[config.mk]
export PLATFORM = asap7
export DESIGN_NAME = bcd_counter_chain_flat
export DESIGN_NICKNAME = d
export VERILOG_FILES = /design/src/rtl/bcd_counter_chain_if.sv /design/src/rtl/bcd_counter_chain.sv /design/src/flat_wrapper.sv
export SDC_FILE = /design/constraint.sdc
export NUM_CORES = 1
export LEC_CHECK = 0
export BUFFER_PORTS_ARGS = -buffer_cell BUFx2_ASAP7_75t_R
export CORE_ASPECT_RATIO = 0.7
export CORE_UTILIZATION = 58
export CORNER = TC
export CTS_CLUSTER_DIAMETER = 15
export DETAILED_ROUTE_END_ITERATION = 7
export PLACE_DENSITY_LB_ADDON = 0.25
export SYNTH_ARGS = -nofsm -noshare
export SYNTH_HDL_FRONTEND = slang
export SYNTH_SLANG_ARGS = --single-unit
export TNS_END_PERCENT = 50
[constraint.sdc]
# times in ps, capacitances in fF
create_clock -name clk -period 300 [get_ports clk]
set_clock_uncertainty 20 [all_clocks]
set_input_delay 15 -clock clk [delete_from_list [all_inputs] [get_ports clk]]
set_output_delay 15 -clock clk [all_outputs]
set_load 5 [all_outputs]
[src/rtl/bcd_counter_chain_if.sv]
// Control, load and display signals of the BCD counter chain, with
// master (driver) and slave (counter) views.
interface bcd_counter_chain_if #(
  parameter int NUM_DIGITS = 4
);
  logic                    clr;
  logic                    load;
  logic [4*NUM_DIGITS-1:0] load_val;
  logic                    en;
  logic                    up_dn;
  logic [4*NUM_DIGITS-1:0] display;
  logic                    cout;
  logic                    wrap;

  modport master (
    output clr, load, load_val, en, up_dn,
    input  display, cout, wrap
  );

  modport slave (
    input  clr, load, load_val, en, up_dn,
    output display, cout, wrap
  );
endinterface

[src/rtl/bcd_counter_chain.sv]
// Multi-digit synchronous BCD up/down counter with load, clear and cascade cout.
// Optional macro BCD_COUNTER_SATURATE_EN: saturate at all 9s / all 0s instead of wrapping.
module bcd_counter_chain #(
  parameter int                      NUM_DIGITS = 4,
  parameter logic [4*NUM_DIGITS-1:0] INIT_VAL   = '0
) (
  input  logic                clk,
  input  logic                rst,
  bcd_counter_chain_if.slave  bus
);
  localparam int W = 4 * NUM_DIGITS;

  logic [W-1:0] display_q;
  logic [W-1:0] display_d;
  logic         wrap_q;
  logic         wrap_d;
  logic [W-1:0] stepped_s;
  logic         terminal_s;
  logic [W-1:0] load_mod_s;
  logic         count_s;

  function automatic logic [3:0] mod10(input logic [3:0] nib);
    if (nib > 4'd9) begin
      return nib - 4'd10;
    end else begin
      return nib;
    end
  endfunction

  // Returns {all digits at terminal value, value after one step}.
  // The carry/borrow propagates through every digit within one evaluation.
  function automatic logic [W:0] step_chain(input logic [W-1:0] val, input logic up);
    logic         carry;
    logic [3:0]   dig;
    logic [W-1:0] nxt;
    carry = 1'b1;
    nxt   = val;
    for (int i = 0; i < NUM_DIGITS; i++) begin
      dig = val[4*i +: 4];
      if (carry) begin
        if (up) begin
          if (dig == 4'd9) begin
            nxt[4*i +: 4] = 4'd0;
          end else begin
            nxt[4*i +: 4] = dig + 4'd1;
            carry         = 1'b0;
          end
        end else begin
          if (dig == 4'd0) begin
            nxt[4*i +: 4] = 4'd9;
          end else begin
            nxt[4*i +: 4] = dig - 4'd1;
            carry         = 1'b0;
          end
        end
      end else begin
        nxt[4*i +: 4] = dig;
      end
    end
    return {carry, nxt};
  endfunction

  // Per-digit mod-10 fold of the load value.
  always_comb begin
    load_mod_s = '0;
    for (int i = 0; i < NUM_DIGITS; i++) begin
      load_mod_s[4*i +: 4] = mod10(bus.load_val[4*i +: 4]);
    end
  end

  // Next-state selection with priority clr > load > en.
  always_comb begin
    {terminal_s, stepped_s} = step_chain(display_q, bus.up_dn);
    count_s   = bus.en & ~bus.clr & ~bus.load;
    display_d = display_q;
    wrap_d    = 1'b0;
    if (bus.clr) begin
      display_d = '0;
    end else if (bus.load) begin
      display_d = load_mod_s;
    end else if (bus.en) begin
      wrap_d = terminal_s;
`ifdef BCD_COUNTER_SATURATE_EN
      if (terminal_s) begin
        display_d = display_q;
      end else begin
        display_d = stepped_s;
      end
`else
      display_d = stepped_s;
`endif
    end else begin
      display_d = display_q;
    end
  end

  // Count and wrap-pulse registers.
  always_ff @(posedge clk or posedge rst) begin
    if (rst) begin
      display_q <= INIT_VAL;
      wrap_q    <= 1'b0;
    end else begin
      display_q <= display_d;
      wrap_q    <= wrap_d;
    end
  end

  assign bus.display = display_q;
  assign bus.wrap    = wrap_q;
  assign bus.cout    = count_s & terminal_s;
endmodule

[src/flat_wrapper.sv]
// flat-port wrapper written by rule: the top's interface ports become plain ports
module bcd_counter_chain_flat 
#(
  parameter int                      NUM_DIGITS = 4,
  parameter logic [4*NUM_DIGITS-1:0] INIT_VAL   = '0
)
  (clk, rst, bus_clr, bus_load, bus_load_val, bus_en, bus_up_dn, bus_display, bus_cout, bus_wrap);
  bcd_counter_chain_if #(.NUM_DIGITS(NUM_DIGITS)) bus_i ();
  input  logic clk;
  input  logic rst;
  input wire logic [$bits(bus_i.clr)-1:0] bus_clr;
  input wire logic [$bits(bus_i.load)-1:0] bus_load;
  input wire logic [$bits(bus_i.load_val)-1:0] bus_load_val;
  input wire logic [$bits(bus_i.en)-1:0] bus_en;
  input wire logic [$bits(bus_i.up_dn)-1:0] bus_up_dn;
  output wire logic [$bits(bus_i.display)-1:0] bus_display;
  output wire logic [$bits(bus_i.cout)-1:0] bus_cout;
  output wire logic [$bits(bus_i.wrap)-1:0] bus_wrap;
  assign bus_i.clr = bus_clr;
  assign bus_i.load = bus_load;
  assign bus_i.load_val = bus_load_val;
  assign bus_i.en = bus_en;
  assign bus_i.up_dn = bus_up_dn;
  assign bus_display = bus_i.display;
  assign bus_cout = bus_i.cout;
  assign bus_wrap = bus_i.wrap;
  bcd_counter_chain #(.NUM_DIGITS(NUM_DIGITS), .INIT_VAL(INIT_VAL)) u_core (.clk(clk), .rst(rst), .bus(bus_i));
endmodule
=== Word level (Yosys, flattened, before mapping) ===
Index checks and enable logic that the tools add are counted.

* Flip-flop bits (word level): 17
* Word-level logic and storage cells: 81

* Add/subtract/negate cells: 12
* Equal/unequal tests: 4
* Muxes and demuxes: 40
* Reductions and logical operators: 11
* $lt $le $gt $ge: 4
* Bitwise operators: 5

{| class="wikitable"
|+ Operators by type and width
! cell !! count
|-
| $mux 4 || 19
|-
| $mux 16 || 3
|-
| $mux 1 || 18
|-
| $add 4x1->4 const B || 4
|-
| $eq 4x4->1 const B || 4
|-
| $gt 4x4->1 const B || 4
|-
| $logic_not 4->1 || 4
|-
| $sub 4x1->4 const B || 4
|-
| $sub 4x4->4 const B || 4
|-
| $reduce_bool 3->1 || 4
|-
| $reduce_and 2->1 || 3
|-
| $and 1x1->1 || 3
|-
| $not 1->1 || 2
|}

=== Longest topological paths before layout ===
Gate-level depths: netlist of the first run.

* Word-level depth: 9
* Gate-level depth with buffers: 7

=== Least setup slack after synthesis of the first run ===
OpenSTA, ideal clock, no wires.

* Path kind: reg-to-reg
* From: reg u_core.display_q[3] (netlist: u_core.bus.display[3])
* To: reg u_core.display_q[12] (netlist: u_core.bus.display[12])
* Arrival: 246.6 ps
* Setup time: 27.3 ps
* Stages on the path, launching flop included: 7
* Setup slack: 6.1 ps
* Cells stage by stage: DFFASRHQNx1 -> INVx2 -> OR3x1 -> AO21x2 -> BUFx6f -> OR4x1 -> NAND3x1

* Word-level cells in the longest chain between the ends: 7
* Elaborated cells between the ends (all ways): 9

{| class="wikitable"
|+ Ends and longest elaborated chain
! element !! RTL line !! RTL
|-
| from (decl) || bcd_counter_chain.sv:13 || <nowiki>logic [W-1:0] display_q;</nowiki>
|-
| from (signal assigned) || bcd_counter_chain.sv:103 || <nowiki>display_q <= display_d;</nowiki>
|-
| $eq 4x4->1 / $logic_not 4->1 (equally long branches) || bcd_counter_chain.sv:42, bcd_counter_chain.sv:49 ||
|-
| $mux 1, on equally long branches || bcd_counter_chain.sv:42, bcd_counter_chain.sv:49 ||
|-
| $mux 1 (*) || bcd_counter_chain.sv:41 || <nowiki>if (up) begin</nowiki>
|-
| $mux 1 (*) (2 in series) || bcd_counter_chain.sv:40 || <nowiki>if (carry) begin</nowiki>
|-
| $reduce_bool 3->1 (no line) (*) || n/a ||
|-
| $reduce_and 2->1 (no line) (*) || n/a ||
|}

Every way passes the cells marked *; elsewhere a longest branch is shown, timed or not.
A chain may end at the register's enable or synchronous reset.

=== Worst setup path in the final report of the first run ===
* From: reg u_core.display_q[6] (netlist: u_core.bus.display[6])
* To: out bus_cout

* Word-level cells in the longest chain between the ends: 7
* Elaborated cells between the ends (all ways): 9

{| class="wikitable"
|+ Ends and longest elaborated chain
! element !! RTL line !! RTL
|-
| $eq 4x4->1 / $logic_not 4->1 (equally long branches) || bcd_counter_chain.sv:42, bcd_counter_chain.sv:49 ||
|-
| $mux 1, on equally long branches || bcd_counter_chain.sv:42, bcd_counter_chain.sv:49 ||
|-
| $mux 1 (*) || bcd_counter_chain.sv:41 ||
|-
| $mux 1 (*) (3 in series) || bcd_counter_chain.sv:40 ||
|-
| $and 1x1->1 (*) || bcd_counter_chain.sv:110 || <nowiki>assign bus.cout = count_s & terminal_s;</nowiki>
|-
| to (decl) || flat_wrapper.sv:17 || <nowiki>output wire logic [$bits(bus_i.cout)-1:0] bus_cout;</nowiki>
|}

Marks and branches as above.

==> flow_summary.json, run 1 <==
{
  "status": "finished with violations",
  "violations": "hold timing, setup timing",
  "relSlewSlack": 0.494,
  "gr-usage-all-layers": 0.103,
  "m3WireLength_um": 337,
  "io_buffer_count": 39,
  "clockBufferDepth": 2,
  "setup_viol": 1,
  "synth_top_area_share": 0.209,
  "required_ps": 265,
  "mostFrequentLayoutCells": "BUFx2, BUFx3, INVx1",
  "wl_m2_um": 241,
  "wl_per_cell_um": 1.77,
  "ios": 40,
  "rows": 22,
  "ant_nets": 0,
  "vias": 2806,
  "start_kind": "flip-flop",
  "syn_area_sq_um": 30.9,
  "cts.sinks": 17,
  "path_clk_slew_ps": 34,
  "power.total_uw": 237,
  "yosys_register_bits": 17,
  "drive_gt1_frac": 0.504,
  "worst_pin_slew_ps": 162,
  "hp-start": "bus_load_val[15]",
  "coreArea_sq_um": 51.3,
  "cp.arrival_ps": 281,
  "worst_hold_slack_ps": -0.402,
  "maxCapViolCount": 0,
  "tns_ps": -16.3,
  "yosysTopAreaCell": "DFFASRHQNx1",
  "viasPerCell": 7.07,
  "grt_pass1_wl_um": 1180,
  "grt_max_degree": 18,
  "gr-total-overflow": 0,
  "p_per_area_nw_per_um2": 6200,
  "dr.pass1.iters": 4,
  "holdPathStages": 4,
  "finalCritPeriodShare": 1.05,
  "nets": 376,
  "drt_iter0_markers": 93,
  "synthCells": 261,
  "p_leak_nw": 31.5,
  "yosys-top-cells-area": "DFFASRHQNx1, OA211x2, AO21x1",
  "syn_area_per_cell_sq_um": 0.118,
  "die_w_um": 10.7,
  "cts_tree": "done",
  "cts_buffers": 3,
  "final_hold_viol_count": 2,
  "rsz0062_at_grt": "yes",
  "ctsRootBufferMaster": "BUFx2",
  "reg2reg_slack_ps": 13,
  "setup_ws_ps": -16.3,
  "fp.dieArea_sq_um": 86.9,
  "wirelength_um": 704,
  "clk-insertion-delay-late_ps": 46,
  "path_class": "flip-flop to output port",
  "mostFrequentLayoutCell": "BUFx2",
  "final_util": 0.745,
  "period_needed_ps": 316,
  "reg2reg_from": "u_core.bus.display[2]",
  "critPathCaptureType": "output port",
  "yosys_warnings": 1,
  "grt_pass1_vias": 2600,
  "clock.fmax_mhz": 3160,
  "diodes": 0,
  "max-vdd-ir-drop_mv": 3.01,
  "gp_congestion": 0.557,
  "hpwlAfterDp_um": 511,
  "htreeDepth": 1,
  "r2r_end": "u_core.bus.display[8]",
  "crit_fanout": 2,
  "wl_m4_um": 105,
  "yosysSeqAreaShare": 0.209,
  "area_delta_synth_final_pct": 23.9,
  "min_to": "u_core.bus.display[13]",
  "top_layer_used": "M5",
  "synth_cell_types": 40,
  "drc": 0,
  "die_y_um": 8.10,
  "start_util": 0.601,
  "drv_slew": 0,
  "ff2ff_path_depth": 6,
  "min_path_type": "input pin to flip-flop"
}
layout make-up:
type,count,area (sq um)
multi-input cells,185,20.1
fillers,295,13.1
repair buffers,97,7.63
flip-flops and latches,17,6.44
inverters,33,1.72
well taps,44,1.28
tie cells,17,0.744
clock buffers,4,0.292
synth_stat cells:
cell	count
BUFx2	10
XOR2x2	3
AND2x2	7
XNOR2x2	2
NAND3x1	1
AOI211x1	2
TIEHIx1	1
INVx3	2
NOR2x1	11
OA21x2	15
INVx8	1
AO21x1	21
OAI21x1	6
AO21x2	3
BUFx6f	4
OR5x1	1
BUFx4f	3
OR3x1	16
AOI21x1	11
AO221x1	1
OR4x2	2
AND5x1	1
DFFASRHQNx1	17
OA211x2	17
OA31x2	3
OR2x2	5
NAND2x1	12
OR4x1	9
AND4x1	11
BUFx12f	1
AO31x2	7
AND4x2	1
AND3x1	13
INVx2	8
INVx1	22
AO32x1	1
AO22x1	1
OR2x4	1
OAI22x1	1
BUFx3	7
report_power, final:
| part | switching [mW] | internal (mW) |
|---|---|---|
| Clock | 0.0236 | 0.0136 |
| Sequential | 0.00548 | 0.0525 |
| Combinational | 0.0758 | 0.0659 |
| Total | 0.105 | 0.132 |
routing by layer:
metal  global-route usage  vias up
M7                      0        -
M6                      0        0
M5                 0.0215        0
M4                 0.0304       24
M3                  0.199      223
M2                  0.253     1463
M1                      -     1096
metrics by stage:
stage,hold WS (ps),cell area (sq um),worst slack [ps],cells
floorplan,8.18,31.6,6.11,277
global placement,31.2,35.3,10.7,360
detailed placement,31.3,35.3,7.01,360
CTS,0.0948,38.0,-17.5,394
global route,1.35,38.2,-24.1,397
finish,-0.402,38.2,-16.3,397
worst max-delay path: stages, from the launching register on:
cell and delay [ps]:
DFFASRHQNx1 67, NAND2x1 15, OR5x1 47, AO21x2 29, NOR2x1 11, AND5x1 39, BUFx3 27
kinds of logic after synthesis:
group	share of synthesized area
flip-flops	0.209
buffers and inverters	0.138
other	0.00142
AND/OR/NAND/NOR	0.275
AO/OA/AOI/OAI	0.350
XOR/XNOR	0.0260
sequential cells by signal, indices dropped and copies added (netlist names):
| register | cells |
|---|---|
| u_core.bus.display | 16 |
| u_core.bus.wrap | 1 |
how the worst max path moves through the flow:
stage	from	endpoint	slack [ps]	cells after the start
after floorplan	u_core.bus.display[3]	u_core.bus.display[12]	6	6
after global placement	u_core.bus.display[0]	u_core.bus.display[8]	11	5
after detailed placement	u_core.bus.display[0]	u_core.bus.display[8]	7	5
after CTS	u_core.bus.display[6]	bus_cout	-18	6
after global routing	u_core.bus.display[6]	bus_cout	-24	6
final	u_core.bus.display[6]	bus_cout	-16	6
timing repair:
action | 4_1_cts | 5_1_grt
hold endpoints to repair | 28 | 0
pin swaps | 4 | 1
setup buffers | 9 | 3
gates resized for setup | 1 | 0
setup endpoints to repair | 1 | 1
hold buffers | 21 | 0
(Power assumes the default switching activity.)
==> run 2, diff against run 1 <==
==> constraint.sdc (replaced) <==
# times in ps, capacitances in fF
create_clock -name clk -period 300 [get_ports clk]
set_clock_uncertainty 20 [all_clocks]
set_input_delay 15 -clock clk [delete_from_list [all_inputs] [get_ports clk]]
set_output_delay 15 -clock clk [all_outputs]
set_load 0.5 [all_outputs]
==> flow_summary.json, run 2 (same netlist as run 1, synthesis figures left out) <==
{
  "status": "finished with violations",
  "violations": "setup timing",
  "wl_m2_um": 234,
  "maxCapViolCount": 0,
  "period_needed_ps": 310,
  "seqPwrFrac": 0.266,
  "max-vdd-ir-drop_mv": 2.36,
  "largest_reg_flops": 16,
  "final_util": 0.739,
  "rows": 22,
  "gp_congestion": 0.560,
  "mostFrequentLayoutCells": "BUFx2, BUFx3, INVx1",
  "power.share.clock": 0.162,
  "final_hold_viol_count": 0,
  "grt_max_degree": 18,
  "setup_ws_ps": -9.83,
  "finish.instance_area_sq_um": 37.9,
  "grt_pass1_vias": 2541,
  "multiInputGateArea_sq_um": 20.1,
  "path_cells": "INVx3 > OR5x1 > AO21x2 > NOR2x1 > AND5x1 > BUFx3",
  "cp_slowest_cell": "DFFASRHQNx1",
  "path_clk_slew_ps": 32,
  "gr-total-overflow": 0,
  "reg2reg_from": "u_core.bus.display[2]",
  "area_delta_synth_final_pct": 22.9,
  "cts.sinks": 17,
  "clockBufferDepth": 2,
  "cts_tree": "done",
  "max_stage_delay_ps": 73,
  "p_leak_nw": 31.1,
  "rsz0062_at_grt": "yes",
  "mostFrequentLayoutCell": "BUFx2",
  "switching_share": 0.416,
  "coreArea_sq_um": 51.3,
  "p_int_uw": 131,
  "crit_path_start": "u_core.bus.display[2]",
  "clk-insertion-delay-late_ps": 46,
  "ant_nets": 0,
  "m3WireLength_um": 344,
  "ctsRootBufferMaster": "BUFx2",
  "power_switching_uw": 92.9,
  "viasPerCell": 7.20,
  "nFillCells": 275,
  "wl_per_cell_um": 1.78,
  "die_w_um": 10.7,
  "drt_iter0_markers": 43,
  "nets": 372,
  "ios": 40,
  "p_per_area_nw_per_um2": 5890,
  "start_kind": "flip-flop",
  "wl_m4_um": 103,
  "worst_hold_slack_ps": 0.790,
  "io_buffer_count": 39,
  "vias": 2829,
  "regArea_sq_um": 6.44,
  "hpwlAfterDp_um": 507,
  "dp_slack_ps": 13.0,
  "start_util": 0.601,
  "required_ps": 265,
  "comb_power_share": 0.571,
  "fp.dieArea_sq_um": 86.9,
  "wirelength_um": 701,
  "cts_buffers": 3,
  "relSlewSlack": 0.506,
  "drc": 0,
  "min_path_type": "input pin to flip-flop",
  "worst_pin_slew_ps": 158,
  "diodes": 0,
  "cp.arrival_ps": 275,
  "setup_viol": 1,
  "hp-start": "bus_load_val[15]",
  "grt_pass1_wl_um": 1140,
  "dr.pass1.iters": 2,
  "clock.fmax_mhz": 3230,
  "htreeDepth": 1,
  "die_y_um": 8.10,
  "drv_slew": 0,
  "finalCritPeriodShare": 1.03,
  "path_class": "flip-flop to output port",
  "drive_gt1_frac": 0.501,
  "crit_fanout": 2,
  "place_area_sq_um": 35.1,
  "gr-usage-all-layers": 0.101,
  "critPathCaptureType": "output port"
}
[run 2: timing repair]
action / CTS / global route
setup buffers: 10 / 0
pin swaps: 5 / 0
hold endpoints to repair: 28 / 0
resized for setup: 2 / 0
setup endpoints to repair: 1 / 1
hold buffers: 22 / 0
[run 2: area by class of cell]
class / instances / area share
Sequential cell: 17 / 0.170
Tie cell: 17 / 0.0196
Multi-Input combinational cell: 185 / 0.531
Clock buffer: 4 / 0.00769
Inverter: 33 / 0.0453
Timing Repair Buffer: 93 / 0.193
Tap cell: 44 / 0.0338
[run 2: per-stage QoR]
stage	power, mW	std cells	setup TNS, ps
finish	0.224	393	-9.83
floorplan	0.158	277	0
global placement	0.177	357	0
CTS	0.223	393	-10.6
detailed placement	0.178	357	0
global route	0.232	393	-17.6
[run 2: final timing paths]
| kind | end | cells past startpoint | slack [ps] |
|---|---|---|---|
| hold / removal | u_core.bus.display[13] | 4 | 0.8 |
| min in group asynchronous | u_core.bus.display[7] | 4 | 16 |
| setup reg to reg | u_core.bus.display[7] | 7 | 16 |
| max in group asynchronous | u_core.bus.display[10] | 4 | 214 |
| setup / recovery | bus_cout | 6 | -10 |
| hold reg to reg | u_core.bus.display[6] | 2 | 61 |
[run 2: layer usage]
metal | vias up | share of wire | global-route usage
M6 | 0 | 0 | 0
M7 | - | 0 | 0
M1 | 1088 | - | -
M3 | 240 | 0.49 | 0.205
M4 | 23 | 0.15 | 0.0280
M5 | 0 | 0.029 | 0.0235
M2 | 1478 | 0.33 | 0.235
[run 2: power by group through the flow]
stage          registers [mW]  clock network [mW]  logic (mW)
2_1_floorplan          0.0572                   0       0.101
3_3_place_gp           0.0617                   0       0.115
3_5_place_dp           0.0617                   0       0.116
4_1_cts                0.0595              0.0367       0.127
5_1_grt                0.0600              0.0383       0.133
6_report               0.0596              0.0363       0.128
[run 2: worst max-delay path: cells and delay by family (launching register included)]
kind / cells / cell delay [ps]
simple gates: 3 / 96
flops: 1 / 73
buf+inv: 2 / 30
compound gates: 1 / 30
